$ cat src/rtl/i2c_bus_arbiter.sv
// Round-robin sharing of one i2c_master between NUM_REQ requesters, with
// NACK retry, stuck-transaction timeout/master reset, and per-requester acks.
module i2c_bus_arbiter #(
    parameter int NUM_REQ        = 2,
    parameter int MAX_BYTES      = 3,
    parameter int MAX_RETRIES    = 2,
    parameter int RETRY_GAP      = 1250,
    parameter int TIMEOUT_CYCLES = 200000,
    localparam int BN_W = $clog2(MAX_BYTES + 1),
    localparam int GW   = $clog2(NUM_REQ)
) (
    input  logic                        clk,
    input  logic                        reset,
    input  logic [NUM_REQ-1:0]          req_valid,
    input  logic [NUM_REQ-1:0]          req_rd_nwr,
    input  logic [NUM_REQ*7-1:0]        req_addr,
    input  logic [NUM_REQ*MAX_BYTES*8-1:0] req_din,
    input  logic [NUM_REQ*BN_W-1:0]     req_nbytes,
    output logic [NUM_REQ-1:0]          req_ack,
    output logic [MAX_BYTES*8-1:0]      resp_data,
    output logic [1:0]                  resp_status,
    output logic                        busy,
    output logic [GW-1:0]               grant_idx,
    output logic                        m_start,
    output logic                        m_rd_nwr,
    output logic [6:0]                  m_addr,
    output logic [MAX_BYTES*8-1:0]      m_din,
    output logic [BN_W-1:0]             m_nbytes,
    input  logic [MAX_BYTES*8-1:0]      m_dout,
    input  logic                        m_done,
    input  logic                        m_error,
    output logic                        m_reset
);

    localparam int RW = $clog2(MAX_RETRIES + 1) + 1;
    localparam int DW = MAX_BYTES * 8;

    localparam logic [1:0] ST_OK   = 2'b00;
    localparam logic [1:0] ST_NACK = 2'b01;
    localparam logic [1:0] ST_TO   = 2'b10;

    typedef enum logic [2:0] {
        S_IDLE,
        S_ISSUE,
        S_WAIT,
        S_GAP,
        S_ABORT,
        S_RESPOND
    } state_t;

    state_t            state, state_n;
    logic [31:0]       timer, timer_n;
    logic [RW-1:0]     retry_cnt, retry_n;
    logic [GW-1:0]     last_grant, last_n;
    logic [GW-1:0]     grant_n;
    logic [NUM_REQ-1:0] ack_n;
    logic [DW-1:0]     data_n;
    logic [1:0]        status_n;
    logic              start_n;
    logic              mreset_n;
    logic              rd_n;
    logic [6:0]        addr_n;
    logic [DW-1:0]     din_n;
    logic [BN_W-1:0]   nb_n;

    logic              found;
    logic [GW-1:0]     winner;
    logic [GW-1:0]     cand;
    logic [NUM_REQ-1:0] grant_oh;

    assign grant_oh = NUM_REQ'(1) << grant_idx;

    // First requester after the previous winner, wrapping around.
    always_comb begin
        found  = 1'b0;
        winner = '0;
        cand   = '0;
        for (int k = 1; k <= NUM_REQ; k++) begin
            cand = GW'((int'(last_grant) + k) % NUM_REQ);
            if (!found && req_valid[cand]) begin
                found  = 1'b1;
                winner = cand;
            end
        end
    end

    always_comb begin
        state_n  = state;
        timer_n  = timer;
        retry_n  = retry_cnt;
        last_n   = last_grant;
        grant_n  = grant_idx;
        ack_n    = '0;
        data_n   = resp_data;
        status_n = resp_status;
        start_n  = 1'b0;
        mreset_n = 1'b0;
        rd_n     = m_rd_nwr;
        addr_n   = m_addr;
        din_n    = m_din;
        nb_n     = m_nbytes;
        unique case (state)
            S_IDLE: begin
                if (found) begin
                    grant_n = winner;
                    rd_n    = req_rd_nwr[winner];
                    addr_n  = req_addr[int'(winner)*7 +: 7];
                    din_n   = req_din[int'(winner)*DW +: DW];
                    nb_n    = req_nbytes[int'(winner)*BN_W +: BN_W];
                    retry_n = '0;
                    start_n = 1'b1;
                    state_n = S_ISSUE;
                end
            end
            S_ISSUE: begin
                timer_n = '0;
                state_n = S_WAIT;
            end
            S_WAIT: begin
                timer_n = timer + 32'd1;
                if (m_done && !m_error) begin
                    data_n   = m_dout;
                    status_n = ST_OK;
                    ack_n    = grant_oh;
                    state_n  = S_RESPOND;
                end else if (m_done && retry_cnt < RW'(MAX_RETRIES)) begin
                    retry_n = retry_cnt + RW'(1);
                    timer_n = '0;
                    state_n = S_GAP;
                end else if (m_done) begin
                    data_n   = '0;
                    status_n = ST_NACK;
                    ack_n    = grant_oh;
                    state_n  = S_RESPOND;
                end else if (timer == 32'(TIMEOUT_CYCLES - 1)) begin
                    timer_n  = '0;
                    mreset_n = 1'b1;
                    state_n  = S_ABORT;
                end
            end
            S_GAP: begin
                if (timer + 32'd1 >= 32'(RETRY_GAP)) begin
                    start_n = 1'b1;
                    state_n = S_ISSUE;
                end else begin
                    timer_n = timer + 32'd1;
                end
            end
            S_ABORT: begin
                // Master reset is held for two cycles before reporting.
                if (timer == 32'd1) begin
                    data_n   = '0;
                    status_n = ST_TO;
                    ack_n    = grant_oh;
                    state_n  = S_RESPOND;
                end else begin
                    timer_n  = timer + 32'd1;
                    mreset_n = 1'b1;
                end
            end
            S_RESPOND: begin
                last_n  = grant_idx;
                state_n = S_IDLE;
            end
            default: state_n = S_IDLE;
        endcase
    end

    always_ff @(posedge clk or posedge reset) begin
        if (reset) begin
            state       <= S_IDLE;
            timer       <= '0;
            retry_cnt   <= '0;
            last_grant  <= GW'(NUM_REQ - 1);
            grant_idx   <= '0;
            req_ack     <= '0;
            resp_data   <= '0;
            resp_status <= ST_OK;
            busy        <= 1'b0;
            m_start     <= 1'b0;
            m_reset     <= 1'b0;
            m_rd_nwr    <= 1'b0;
            m_addr      <= '0;
            m_din       <= '0;
            m_nbytes    <= '0;
        end else begin
            state       <= state_n;
            timer       <= timer_n;
            retry_cnt   <= retry_n;
            last_grant  <= last_n;
            grant_idx   <= grant_n;
            req_ack     <= ack_n;
            resp_data   <= data_n;
            resp_status <= status_n;
            busy        <= (state_n != S_IDLE);
            m_start     <= start_n;
            m_reset     <= mreset_n;
            m_rd_nwr    <= rd_n;
            m_addr      <= addr_n;
            m_din       <= din_n;
            m_nbytes    <= nb_n;
        end
    end

endmodule

$ cat config.mk
export PLATFORM = asap7
export DESIGN_NAME = i2c_bus_arbiter
export DESIGN_NICKNAME = d
export VERILOG_FILES = /design/src/rtl/i2c_bus_arbiter.sv
export SDC_FILE = /design/constraint.sdc
export NUM_CORES = 1
export LEC_CHECK = 0
export BUFFER_PORTS_ARGS = -buffer_cell BUFx2_ASAP7_75t_R
export CAP_MARGIN = 10
export CORE_MARGIN = 1.2
export CORE_UTILIZATION = 50
export CORNER = BC
export DETAILED_ROUTE_END_ITERATION = 12
export GPL_TIMING_DRIVEN = 1
export PLACE_DENSITY = 0.9
export SYNTH_ARGS = -nofsm -noshare
export SYNTH_HDL_FRONTEND = slang
export SYNTH_SLANG_ARGS = --single-unit
$ cat constraint.sdc
# times in ps, capacitances in fF
create_clock -name clk -period 338 [get_ports clk]
set_input_delay 33.8 -clock clk [delete_from_list [all_inputs] [get_ports clk]]
set_output_delay 33.8 -clock clk [all_outputs]
set_load 1 [all_outputs]
==> results.md, run 1 <==
- Status: finished, violations left
- Violated checks: negative setup slack
- # rows: 48
- Sw frac: roughly 40%
- Post-synth top area share: ~45%
- Post-Layout Cell Count: 1092
- Vias/cell: 6.917
- WP data required: 375 ps
- Post-route ant nets: 0
- Ant diodes: 0
- Clock root buffer master: BUFx4
- Drc violations: 0
- Max cap viols: 0
- Slew HR: 55.09%
- Leak: roughly 0.063 uW
- Port bufs: 163
- Post-synthesis cell area: 89.14 sq um
- Logic gate share of total power: 53.9%
- Critical Path, Cell by Cell: OR4x1 > OR4x1 > BUFx6f > BUFx6f > NOR3x2 > XNOR2x2 > OR4x1 > OR5x1 > OAI21x1 > BUFx6f > AND4x1 > AO21x1
- Worst VDD drop: between 0.006 and 0.007 V
- GRT Util Overall: ~10%
- Worst hold path class: in2reg
- Worst hold margin: between 1.5 and 2 ps
- Distinct cells, synth: 33
- Post-Syn Instances: 670
- Area Overhead vs Synth: 28.51%
- Share of post-route cells with drive strength above 1: between 30% and 40%
- Fillers: 777
- DR iter-0 viols: around 250
- Ports: ~160
- Synth area leaders: DFFASRHQNx1 (45%), INVx1 (6.9%), AOI21x1 (5.6%)
- Die height: between 15 and 20 microns
- Seq pwr share: between 30% and 40%
- Crit path kind: reg2reg
- CP max stage cell: DFFASRHQNx1
- FF/Latch Area: between 30 and 40 sq um
- TritonCTS buffer count: 9
- Final Hold Viols: 0
- P_sw: roughly 900 uW
- Worst skew pair latency: 51 ps
- Clock power frac: 11.8%
- RSZ-0062 raised after global routing: true
- #FFs+latches synth: 105
- PwrDens: approximately 19000 mW/mm^2
- CTS tree: built
- Post-route minimum period: about 340 ps
- Area of the multi-input gates: between 30 and 40 sq um
- CP Max Fanout: 7
- Final Skew: between 3 and 4 ps
- Post-route clock period utilization: 100.2%
- Pin count of the biggest net entering global routing: 43
- Leading area contributor after synthesis: DFFASRHQNx1
- Final Worst Setup Slack: -0.7955 ps
- CTS max path bufs: 2
- Max stage delay on crit path: 45 ps
- CTS Sinks: 105
- Final core utilization: about two thirds
- Internal power: about 1300 uW
- M2 wire length: between 600 and 700 microns
- Die X: about 16 microns
- Fmax: approximately 3000 MHz
- Final Net Count: approximately 1100
- Total chip power: 2148 uW
- Routed WL per cell: about 1.9 microns
- Initial Util: between 50% and 60%
- RePlAce Congestion: a little under 0.6
- Startpoint Class: register
- Yosys warns: 1
- Setup TNS: -1.297 ps
- Worst-Margin Slew: 143.7 ps
- Reg2reg setup slack: -0.8 ps
- Die ar.: 248.1 sq um
- Number of global-route vias before repair: 6853
- CP arrival: 376 ps
- Worst setup EP type: register
- M3 routed wirelength: ~1.0 mm
- DR vias: 7553
- Final setup fails: 2
- CORE AREA: between 150 and 200 sq um
- Final wirelength: 2.110 mm
- Post-DP HPWL: about 1.5 mm
- Fin. max-slew vios: 0
- First-pass GRT wire length: between 3 and 4 mm
- H-tree depth: 3
- Clock Pin Slew Worst Setup and Hold Paths: 24 ps
- Syn_area_per_cell: between 0.1 and 0.15 sq um
- Seq/Total Area, Yosys: roughly 45%
- Grt total ovfl: 0
- WL M4: roughly 280 microns
- First-pass DRT Iterations: 4
- Placed cell count: between 1000 and 1500
==> state kept, by name (all words and copies together) (netlist names) <==
signal / cells
busy: 1
grant_idx: 1
last_grant: 1
m_addr: 7
m_din: 24
m_nbytes: 2
m_rd_nwr: 1
m_reset: 1
m_start: 1
req_ack: 2
resp_data: 24
resp_status: 2
retry_cnt: 3
state: 3
timer: 32
==> cell families after synthesis <==
logic type      after synthesis  share of synthesized area, %
simple gates                190                         19.95
buf+inv                     183                         10.83
compound gates              179                         22.33
flops                       105                         44.65
xor+xnor                     12                         2.192
other cells                   1                       0.04907
==> repair_timing <==
item	4_1_cts	5_1_grt
cloned	2	3
setup buffers	1	14
hold endpoints to repair	16	4
setup endpoints to repair	4	27
gates resized for setup	1	5
pin swaps	3	9
hold buffers	16	4
==> metrics by stage <==
| step | area [sq um] | setup slack (ps) |
|---|---|---|
| finish | 114.6 | -0.7955 |
| global route | 114.6 | -3.748 |
| CTS | 112.6 | 2.425 |
| detailed placement | 109.5 | 2.527 |
| global placement | 109.5 | 7.203 |
| floorplan | 94.14 | -14.49 |
==> critical path: cells and delay by family, from the launching register on <==
| family | cells | cell delay (ps) |
|---|---|---|
| and+or+nand+nor | 6 | 162 |
| buffers and inverters | 3 | 52 |
| DFF | 1 | 45 |
| AOI/OAI and AO/OA | 2 | 35 |
| xor gates and xnor gates | 1 | 27 |
==> synth_stat cells <==
cell / count
BUFx2: 32
NOR3x1: 4
AO32x1: 26
AO21x1: 47
OAI21x1: 8
NOR2x1: 21
TIEHIx1: 1
OAI22x1: 2
XNOR2x1: 2
OR4x1: 16
NAND2x1: 43
AOI21x1: 43
AND4x1: 17
OR3x1: 20
OA21x2: 10
AND3x1: 24
INVx1: 140
OR2x2: 12
AND2x2: 19
AND5x1: 5
AO221x1: 1
AOI211x1: 2
OR5x1: 8
XNOR2x2: 10
BUFx6f: 4
OR3x2: 1
AOI221x1: 1
AO31x2: 1
OA211x2: 36
DFFASRHQNx1: 105
AOI22x1: 1
BUFx3: 7
OA31x2: 1
==> per-layer routing <==
metal  vias up  part of all wire [%]  global-route usage, %
M3         648                    49                  20.78
M7           -                     0                      0
M2        3977                    31                  21.57
M1        2795                     -                      -
M5           0                   6.8                  4.255
M4         133                    13                  2.164
M6           0                     0                      0
==> area by class of cell <==
cell class / count / share of cell area (%)
flip-flops and latches: 105 / 34.75
inverters: 140 / 5.358
multi-input cells: 382 / 34.91
well taps: 96 / 2.444
clock buffers: 11 / 1.018
tie cells: 105 / 4.009
clock inverters: 5 / 0.4073
repair buffers: 248 / 17.11
==> power by group through the flow <==
| stage | combinational [uW] | sequential [uW] | clock (uW) |
|---|---|---|---|
| floorplan | 832 | 736 | 0 |
| global placement | 1090 | 747 | 0 |
| detailed placement | 1100 | 751 | 0 |
| CTS | 1130 | 737 | 256 |
| global route | 1210 | 747 | 268 |
| finish | 1160 | 738 | 253 |
==> cell usage in the layout, fill, tap and decap left out, types with 11 or more instances in the layout <==
| cell type | Yosys | layout |
|---|---|---|
| OR3x1 | 20 | 20 |
| TIEHIx1 | 1 | 105 |
| AND4x1 | 17 | 17 |
| DFFASRHQNx1 | 105 | 105 |
| AND2x2 | 19 | 18 |
| INVx1 | 140 | 139 |
| OA211x2 | 36 | 36 |
| AO21x1 | 47 | 47 |
| AND3x1 | 24 | 24 |
| OA21x2 | 10 | 11 |
| NAND2x1 | 43 | 43 |
| AOI21x1 | 43 | 43 |
| OR4x1 | 16 | 16 |
| AO32x1 | 26 | 26 |
| OR2x2 | 12 | 12 |
| BUFx2 | 32 | 185 |
| NOR2x1 | 21 | 20 |
| BUFx3 | 7 | 54 |
==> final timing paths <==
kind                                    from             to  depth (start not counted)
worst max-delay path                timer[2]      timer[12]                         12
worst max register to register      timer[2]      timer[12]                         12
min in group asynchronous              reset       state[0]                          2
worst min-delay path              m_dout[22]  resp_data[22]                          3
max in group asynchronous              reset  resp_data[15]                          3
worst min register to register  retry_cnt[1]   retry_cnt[1]                          1
Power figures use the tool's default switching activity.
==> run 2, diff against run 1 <==
--- a/config.mk
+++ b/config.mk
@@ -8,11 +8,12 @@
 export BUFFER_PORTS_ARGS = -buffer_cell BUFx2_ASAP7_75t_R
 export CAP_MARGIN = 10
 export CORE_MARGIN = 1.2
-export CORE_UTILIZATION = 50
+export CORE_UTILIZATION = 30
 export CORNER = BC
+export CTS_CLUSTER_SIZE = 12
 export DETAILED_ROUTE_END_ITERATION = 12
 export GPL_TIMING_DRIVEN = 1
-export PLACE_DENSITY = 0.9
+export PLACE_DENSITY = 0.64
 export SYNTH_ARGS = -nofsm -noshare
 export SYNTH_HDL_FRONTEND = slang
 export SYNTH_SLANG_ARGS = --single-unit
==> run 2 against run 1 <==
The flow still finishes with violations (negative setup slack). Sequential share of layout area fell by 0.82 points. Clock power rose by 7%. Via count fell by 1.8%. Sequential cell count did not move. Non-clock buffer count rose by 14.
==> results.md, run 2 (synthesis results as in run 1) <==
- Max reg flops: 32 (unchanged)
- P_sw: 905.1 uW (+3.3%)
- Max stage delay on crit path: 46 ps (about the same)
- Placed cell count: 1074 (+3.7%)
- Min-delay src: m_dout[0]
- Fin. max-slew vios: 0 (unchanged)
- TritonCTS buffer count: 9 (unchanged)
- CTS Sinks: 105 (unchanged)
- DR iter-0 viols: 133 (-47%)
- Slew HR: 55.29% (+0.19 points)
- Worst skew pair latency: 52 ps (+2 ps)
- Post-route minimum period: 344.5 ps (+5.753 ps)
- Routed WL per cell: 1.918 microns (-0.73%)
- First-pass DRT Iterations: 4 (unchanged)
- Reg2Reg Depth: 12 (unchanged)
- Number of global-route vias before repair: 6649 (-3.0%)
- Reg2reg start: timer[1]
- Most common cell after layout, fill and taps aside: BUFx2
- Worst-Margin Slew: 143.1 ps (-0.6101 ps)
- Biggest register: timer
- WP data required: 377 ps (+2 ps)
- Final Skew: 4.952 ps (+1.182 ps)
- Clock power frac: 12.3% (+0.5 points)
- Initial Util: 30.52% (-21 points)
- First-pass GRT wire length: 3.369 mm (+3.7%)
- Hold endpoint: resp_data[0]
- Ant diodes: 0 (unchanged)
- Sw frac: 40.96% (+0.16 points)
- Final Worst Setup Slack: -6.548 ps (-5.753 ps)
- Worst VDD drop: 0.004951 V (-24%)
- Vias/cell: 6.528 (-5.6%)
- Fmax: 2902 MHz (-1.7%)
- Clock root buffer master: BUFx4
- Final Net Count: 1103 (+1.3%)
- CP Max Fanout: 8 (+1)
- Logic gate share of total power: 54.4% (+0.5 points)
- Ports: 164 (unchanged)
- Port bufs: 163 (unchanged)
- Post-Layout Cell Count: 1136 (+4.0%)
- Area Overhead vs Synth: 31.62%
- Pin count of the biggest net entering global routing: 51 (+19%)
- # rows: 63 (+31%)
- PwrDens: 18830 mW/mm^2 (+0.44%)
- Worst setup EP type: register
- CTS tree: built
- Internal power: 1305 uW (+2.6%)
- CORE AREA: 292.1 sq um (+70%)
- Die height: 19.64 microns (+25%)
- Status: finished, violations left
- CP arrival: 383 ps (+7 ps)
- Share of post-route cells with drive strength above 1: 36.83% (+0.89 points)
- Final setup fails: 16 (+14)
- Hold Path Cell Cnt: 3 (unchanged)
- Seq pwr share: 33.3% (-1.0 points)
- CP Buf/Inv Count: 3 (unchanged)
- Max cap viols: 0 (unchanged)
- Final Hold Viols: 0 (unchanged)
- Worst hold path class: in2reg
- Commonest cells after routing, fill and taps aside: BUFx2 (192), INVx1 (139), DFFASRHQNx1 (105), TIEHIx1 (105), BUFx3 (62)
- RSZ-0062 raised after global routing: true
- Die X: 19.64 microns (+25%)
- Post-route ant nets: 0 (unchanged)
- GRT Util Overall: 6.693% (-3.3 points)
- Drc violations: 0 (unchanged)
- RePlAce Congestion: 0.5391 (-9.3%)
- Startpoint Class: register
- Post-route clock period utilization: 101.9% (+1.7 points)
- CTS max path bufs: 2 (unchanged)
- H-tree depth: 3 (unchanged)
- Violated checks: negative setup slack
- Pre-CTS setup slack: -3.411 ps (-5.939 ps)
- DR vias: 7416 (-1.8%)
- CP max stage cell: DFFASRHQNx1
- Die ar.: 385.6 sq um (+55%)
- Cell mode on critical path: OR4x1
- Final wirelength: 2.179 mm (+3.3%)
- Largest regs: timer: 32 flops, m_din: 24 flops, resp_data: 24 flops
- Crit path kind: reg2reg
- Crit path max-delay family: simple AND/OR/NAND/NOR gates
- Post-DP HPWL: 1.644 mm (+6.1%)
- R2R Path End: timer[22]
- Grt total ovfl: 0 (unchanged)
- Leak: 0.06327 uW (+1.1%)
- Reg2reg setup slack: -7 ps (-6 ps)
- Critical Path, Cell by Cell: OR4x1 > OR4x1 > BUFx6f > BUFx6f > NOR3x2 > XNOR2x2 > OR4x1 > OR5x1 > OAI21x1 > BUFx3 > AND4x1 > AO21x1
- Final core utilization: 40.17% (-26 points)
- Clock Pin Slew Worst Setup and Hold Paths: 26 ps (+3 ps)
## run 2: changes by cell type in the layout (fill, tap and decap cells not counted), sizes merged
cell,delta
BUF,+12
CKINVDC,+4
INV,-2
## run 2: worst register-to-register path: cells and delay by family, from the launching register on
kind            cells  stage delay [ps]
simple gates        6              165
buf+inv             3               57
flops               1               46
compound gates      2               37
xor+xnor            1               27
## run 2: what timing repair did
item,CTS,global route
endpoints found under the setup margin,8,25
gates cloned,1,3
pin swaps,2,9
setup buffers,1,14
endpoints found under the hold margin,42,2
hold buffers,25,2
resized for setup,0,4
## run 2: worst max path at each step
stage           endpoint  cells after the start       from  slack (ps)
2_1_floorplan  timer[23]                     12   timer[0]         -14
3_3_place_gp    timer[1]                     12  timer[10]           1
3_5_place_dp    timer[1]                     12  timer[10]          -3
4_1_cts        timer[12]                     11   timer[8]          -3
5_1_grt        timer[29]                     12   timer[1]         -13
6_report       timer[22]                     12   timer[1]          -7
## run 2: area by class of cell
class | count | area (sq um)
clock buffer | 9 | 0.9185
clock inverter | 7 | 1.648
fill | 1452 | 174.8
inverter | 140 | 6.138
multi-input combinational | 382 | 39.99
sequential | 105 | 39.80
tap | 126 | 3.674
tie | 105 | 4.593
timing repair buffer | 262 | 20.56
## run 2: power groups by stage
stage          registers [uW]  clock network [uW]  logic, uW
6_report                  737                 271       1200
5_1_grt                   747                 290       1260
4_1_cts                   737                 276       1140
3_3_place_gp              748                   0       1110
3_5_place_dp              751                   0       1120
2_1_floorplan             736                   0        832
## run 2: stage by stage
stage               area (sq um)  setup TNS (ps)  power [uW]  hold WS [ps]
floorplan                  94.14          -97.07        1568         36.60
global placement           111.0               0        1861         38.18
detailed placement         111.0          -12.74        1871         39.37
CTS                        115.6          -12.62        2154         1.123
global route               117.3          -197.1        2302        0.2105
finish                     117.3          -38.31        2210         4.419
## run 2: routing by layer
metal  track usage (%)  wire length, microns  vias to the layer above
M2               15.27                   812                     4029
M5               2.534                   125                        0
M3               13.15                  1047                      454
M1                   -                     -                     2826
M7                   0                     0                        -
M6                   0                     0                        0
M4               1.835                   194                      107
==> run 3, diff against run 2 <==
--- a/config.mk
+++ b/config.mk
@@ -14,6 +14,7 @@
 export DETAILED_ROUTE_END_ITERATION = 12
 export GPL_TIMING_DRIVEN = 1
 export PLACE_DENSITY = 0.64
+export SETUP_SLACK_MARGIN = 5.0
 export SYNTH_ARGS = -nofsm -noshare
 export SYNTH_HDL_FRONTEND = slang
 export SYNTH_SLANG_ARGS = --single-unit
==> run 3 against run 2 <==
Clock-buffer cell count increased by 1. The run still ends with negative setup slack unresolved. Worst hold slack worse by 0.67 ps. Routed wire length grew 0.37%. Sequential cell count did not move.
==> results.md, run 3 (synthesis results as in run 1) <==
- CTS tree: built
- Number of global-route vias before repair: 6581 (-1.0%)
- Fin. max-slew vios: 0 (unchanged)
- Worst-Margin Slew: 181.6 ps (+38.50 ps)
- H-tree depth: 3 (unchanged)
- First-pass DRT Iterations: 4 (unchanged)
- Final Net Count: 1096 (-0.63%)
- WP data required: 386 ps (+9 ps)
- Final Hold Viols: 0 (unchanged)
- Worst hold path class: in2reg
- Crit path launch: timer[2]
- Share of post-route cells with drive strength above 1: 36.69% (-0.14 points)
- Ports: 164 (unchanged)
- Die X: 19.64 microns (unchanged)
- Post-route ant nets: 0 (unchanged)
- CP arrival: 390 ps (+7 ps)
- Ant diodes: 0 (unchanged)
- DP Area: 110.6 sq um (-0.32%)
- Final wirelength: 2.187 mm (+0.37%)
- Cell mode on critical path: BUFx6f
- Finished layout cell area: 117.1 sq um (-0.17%)
- Initial Util: 30.52% (unchanged)
- Area Overhead vs Synth: 31.39%
- Final Worst Setup Slack: -4.521 ps (+2.027 ps)
- Slew HR: 43.25% (-12 points)
- Reg2reg start: timer[2]
- Max cap viols: 0 (unchanged)
- Startpoint Class: register
- PwrDens: 18840 mW/mm^2 (about the same)
- M3 routed wirelength: 1.019 mm (-2.7%)
- R2R Path End: timer[3]
- Final Skew: 5.030 ps (+0.07753 ps)
- RSZ-0062 raised after global routing: true
- Die height: 19.64 microns (unchanged)
- Status: finished, violations left
- DR vias: 7376 (-0.54%)
- Post-route minimum period: 342.5 ps (-2.027 ps)
- Crit path kind: reg2reg
- Worst setup EP type: register
- Max reg flops: 32 (unchanged)
- CTS Sinks: 105 (unchanged)
- Drc violations: 0 (unchanged)
- Routed WL per cell: 1.937 microns (+0.99%)
- Grt total ovfl: 0 (unchanged)
- Worst VDD drop: 0.004863 V (-1.8%)
- Post-DP HPWL: 1.604 mm (-2.4%)
- Post-route clock period utilization: 101.3% (-0.60 points)
- Port bufs: 163 (unchanged)
- CP Max Fanout: 7 (-1)
- Critical Path, Cell by Cell: OR4x1 > OR4x1 > BUFx6f > BUFx6f > BUFx6f > NOR2x2 > XNOR2x2 > OR3x1 > OR5x1 > OA21x2 > BUFx6f > AO21x1 > AO32x1
- CP endpoint: timer[3]
- First-pass GRT wire length: 3.378 mm (+0.27%)
- RePlAce Congestion: 0.5688 (+5.5%)
- Reg2Reg Depth: 13 (+1)
- Leak: 0.06354 uW (+0.42%)
- Clock root buffer master: BUFx4
- CORE AREA: 292.1 sq um (unchanged)
- Vias/cell: 6.533 (about the same)
- # rows: 63 (unchanged)
- Pin count of the biggest net entering global routing: 54 (+5.9%)
- Most common cell after layout, fill and taps aside: BUFx2
- CP max stage cell: DFFASRHQNx1
- Biggest register: timer
- Clock Pin Slew Worst Setup and Hold Paths: 27 ps (about the same)
- WL M4: 215 microns (+11%)
- Worst skew pair latency: 53 ps (about the same)
- Violated checks: negative setup slack
- Reg2reg setup slack: -5 ps (+2 ps)
- Pre-CTS setup slack: -0.9795 ps (+2.432 ps)
- Die ar.: 385.6 sq um (unchanged)
- Setup TNS: -45.05 ps (-6.744 ps)
- M2 wire length: 817 microns (+0.62%)
- TritonCTS buffer count: 9 (unchanged)
- Final core utilization: 40.10% (-0.070 points)
- Fmax: 2920 MHz (+0.59%)
- Min-delay src: m_dout[3]
- Commonest cells after routing, fill and taps aside: BUFx2 (188), INVx1 (139), DFFASRHQNx1 (105), TIEHIx1 (105), BUFx3 (54)
- DR iter-0 viols: 176 (+32%)
- Max stage delay on crit path: 47 ps (+2 ps)
- Final setup fails: 21 (+5)
- GRT Util Overall: 6.719% (+0.026 points)
- Largest regs: timer: 32 flops, m_din: 24 flops, resp_data: 24 flops
- Worst hold margin: 3.754 ps (-0.6655 ps)
- CTS max path bufs: 2 (unchanged)
## run 3: how the worst min path moves through the flow
| stage | end | slack (ps) | depth (start not counted) |
|---|---|---|---|
| finish | resp_data[3] | 4 | 3 |
| floorplan | retry_cnt[1] | 37 | 1 |
| detailed placement | retry_cnt[1] | 39 | 1 |
| global route | resp_data[6] | 1 | 3 |
| CTS | resp_data[16] | 2 | 3 |
| global placement | retry_cnt[1] | 39 | 1 |
## run 3: metal layers
| metal | up-vias | share of wire [%] | global-route usage [%] |
|---|---|---|---|
| M2 | 3990 | 37 | 15.42 |
| M5 | 0 | 6.2 | 2.660 |
| M1 | 2810 | - | - |
| M4 | 109 | 9.8 | 1.865 |
| M6 | 0 | 0 | 0 |
| M7 | - | 0 | 0 |
| M3 | 467 | 47 | 13.02 |
## run 3: area by class of cell
cell class / instances / area [sq um]
tap: 126 / 3.674
multi-input combinational: 382 / 40.08
timing repair buffer: 255 / 20.51
fill: 1426 / 175.0
clock inverter: 6 / 1.327
tie: 105 / 4.593
inverter: 140 / 6.138
clock buffer: 10 / 0.9914
sequential: 105 / 39.80
## run 3: worst max-delay path: cells and delay by family, from the launching register on
family	cells	cell delay [ps]
compound gates	3	68
buf+inv	4	63
flops	1	47
xor+xnor	1	26
simple gates	5	129
## run 3: stage by stage
stage / total power (uW) / cells
finish: 2206 / 1129
CTS: 2203 / 1125
global placement: 1858 / 1068
detailed placement: 1866 / 1068
global route: 2300 / 1129
floorplan: 1577 / 774
## run 3: report_power, final
group	internal, uW	leakage (uW)	switching (uW)
combinational	587	0.0507	620
sequential	632	0.0115	103
clock	86.1	0.00130	178
total	1300	0.0635	902
## run 3: what timing repair did
| item | 4_1_cts | 5_1_grt |
|---|---|---|
| pin swaps | 19 | 19 |
| gates cloned | 3 | 0 |
| gates resized for setup | 9 | 3 |
| setup endpoints to repair | 22 | 34 |
| setup buffers | 14 | 4 |
| hold buffers | 24 | 0 |
| hold endpoints to repair | 24 | 0 |
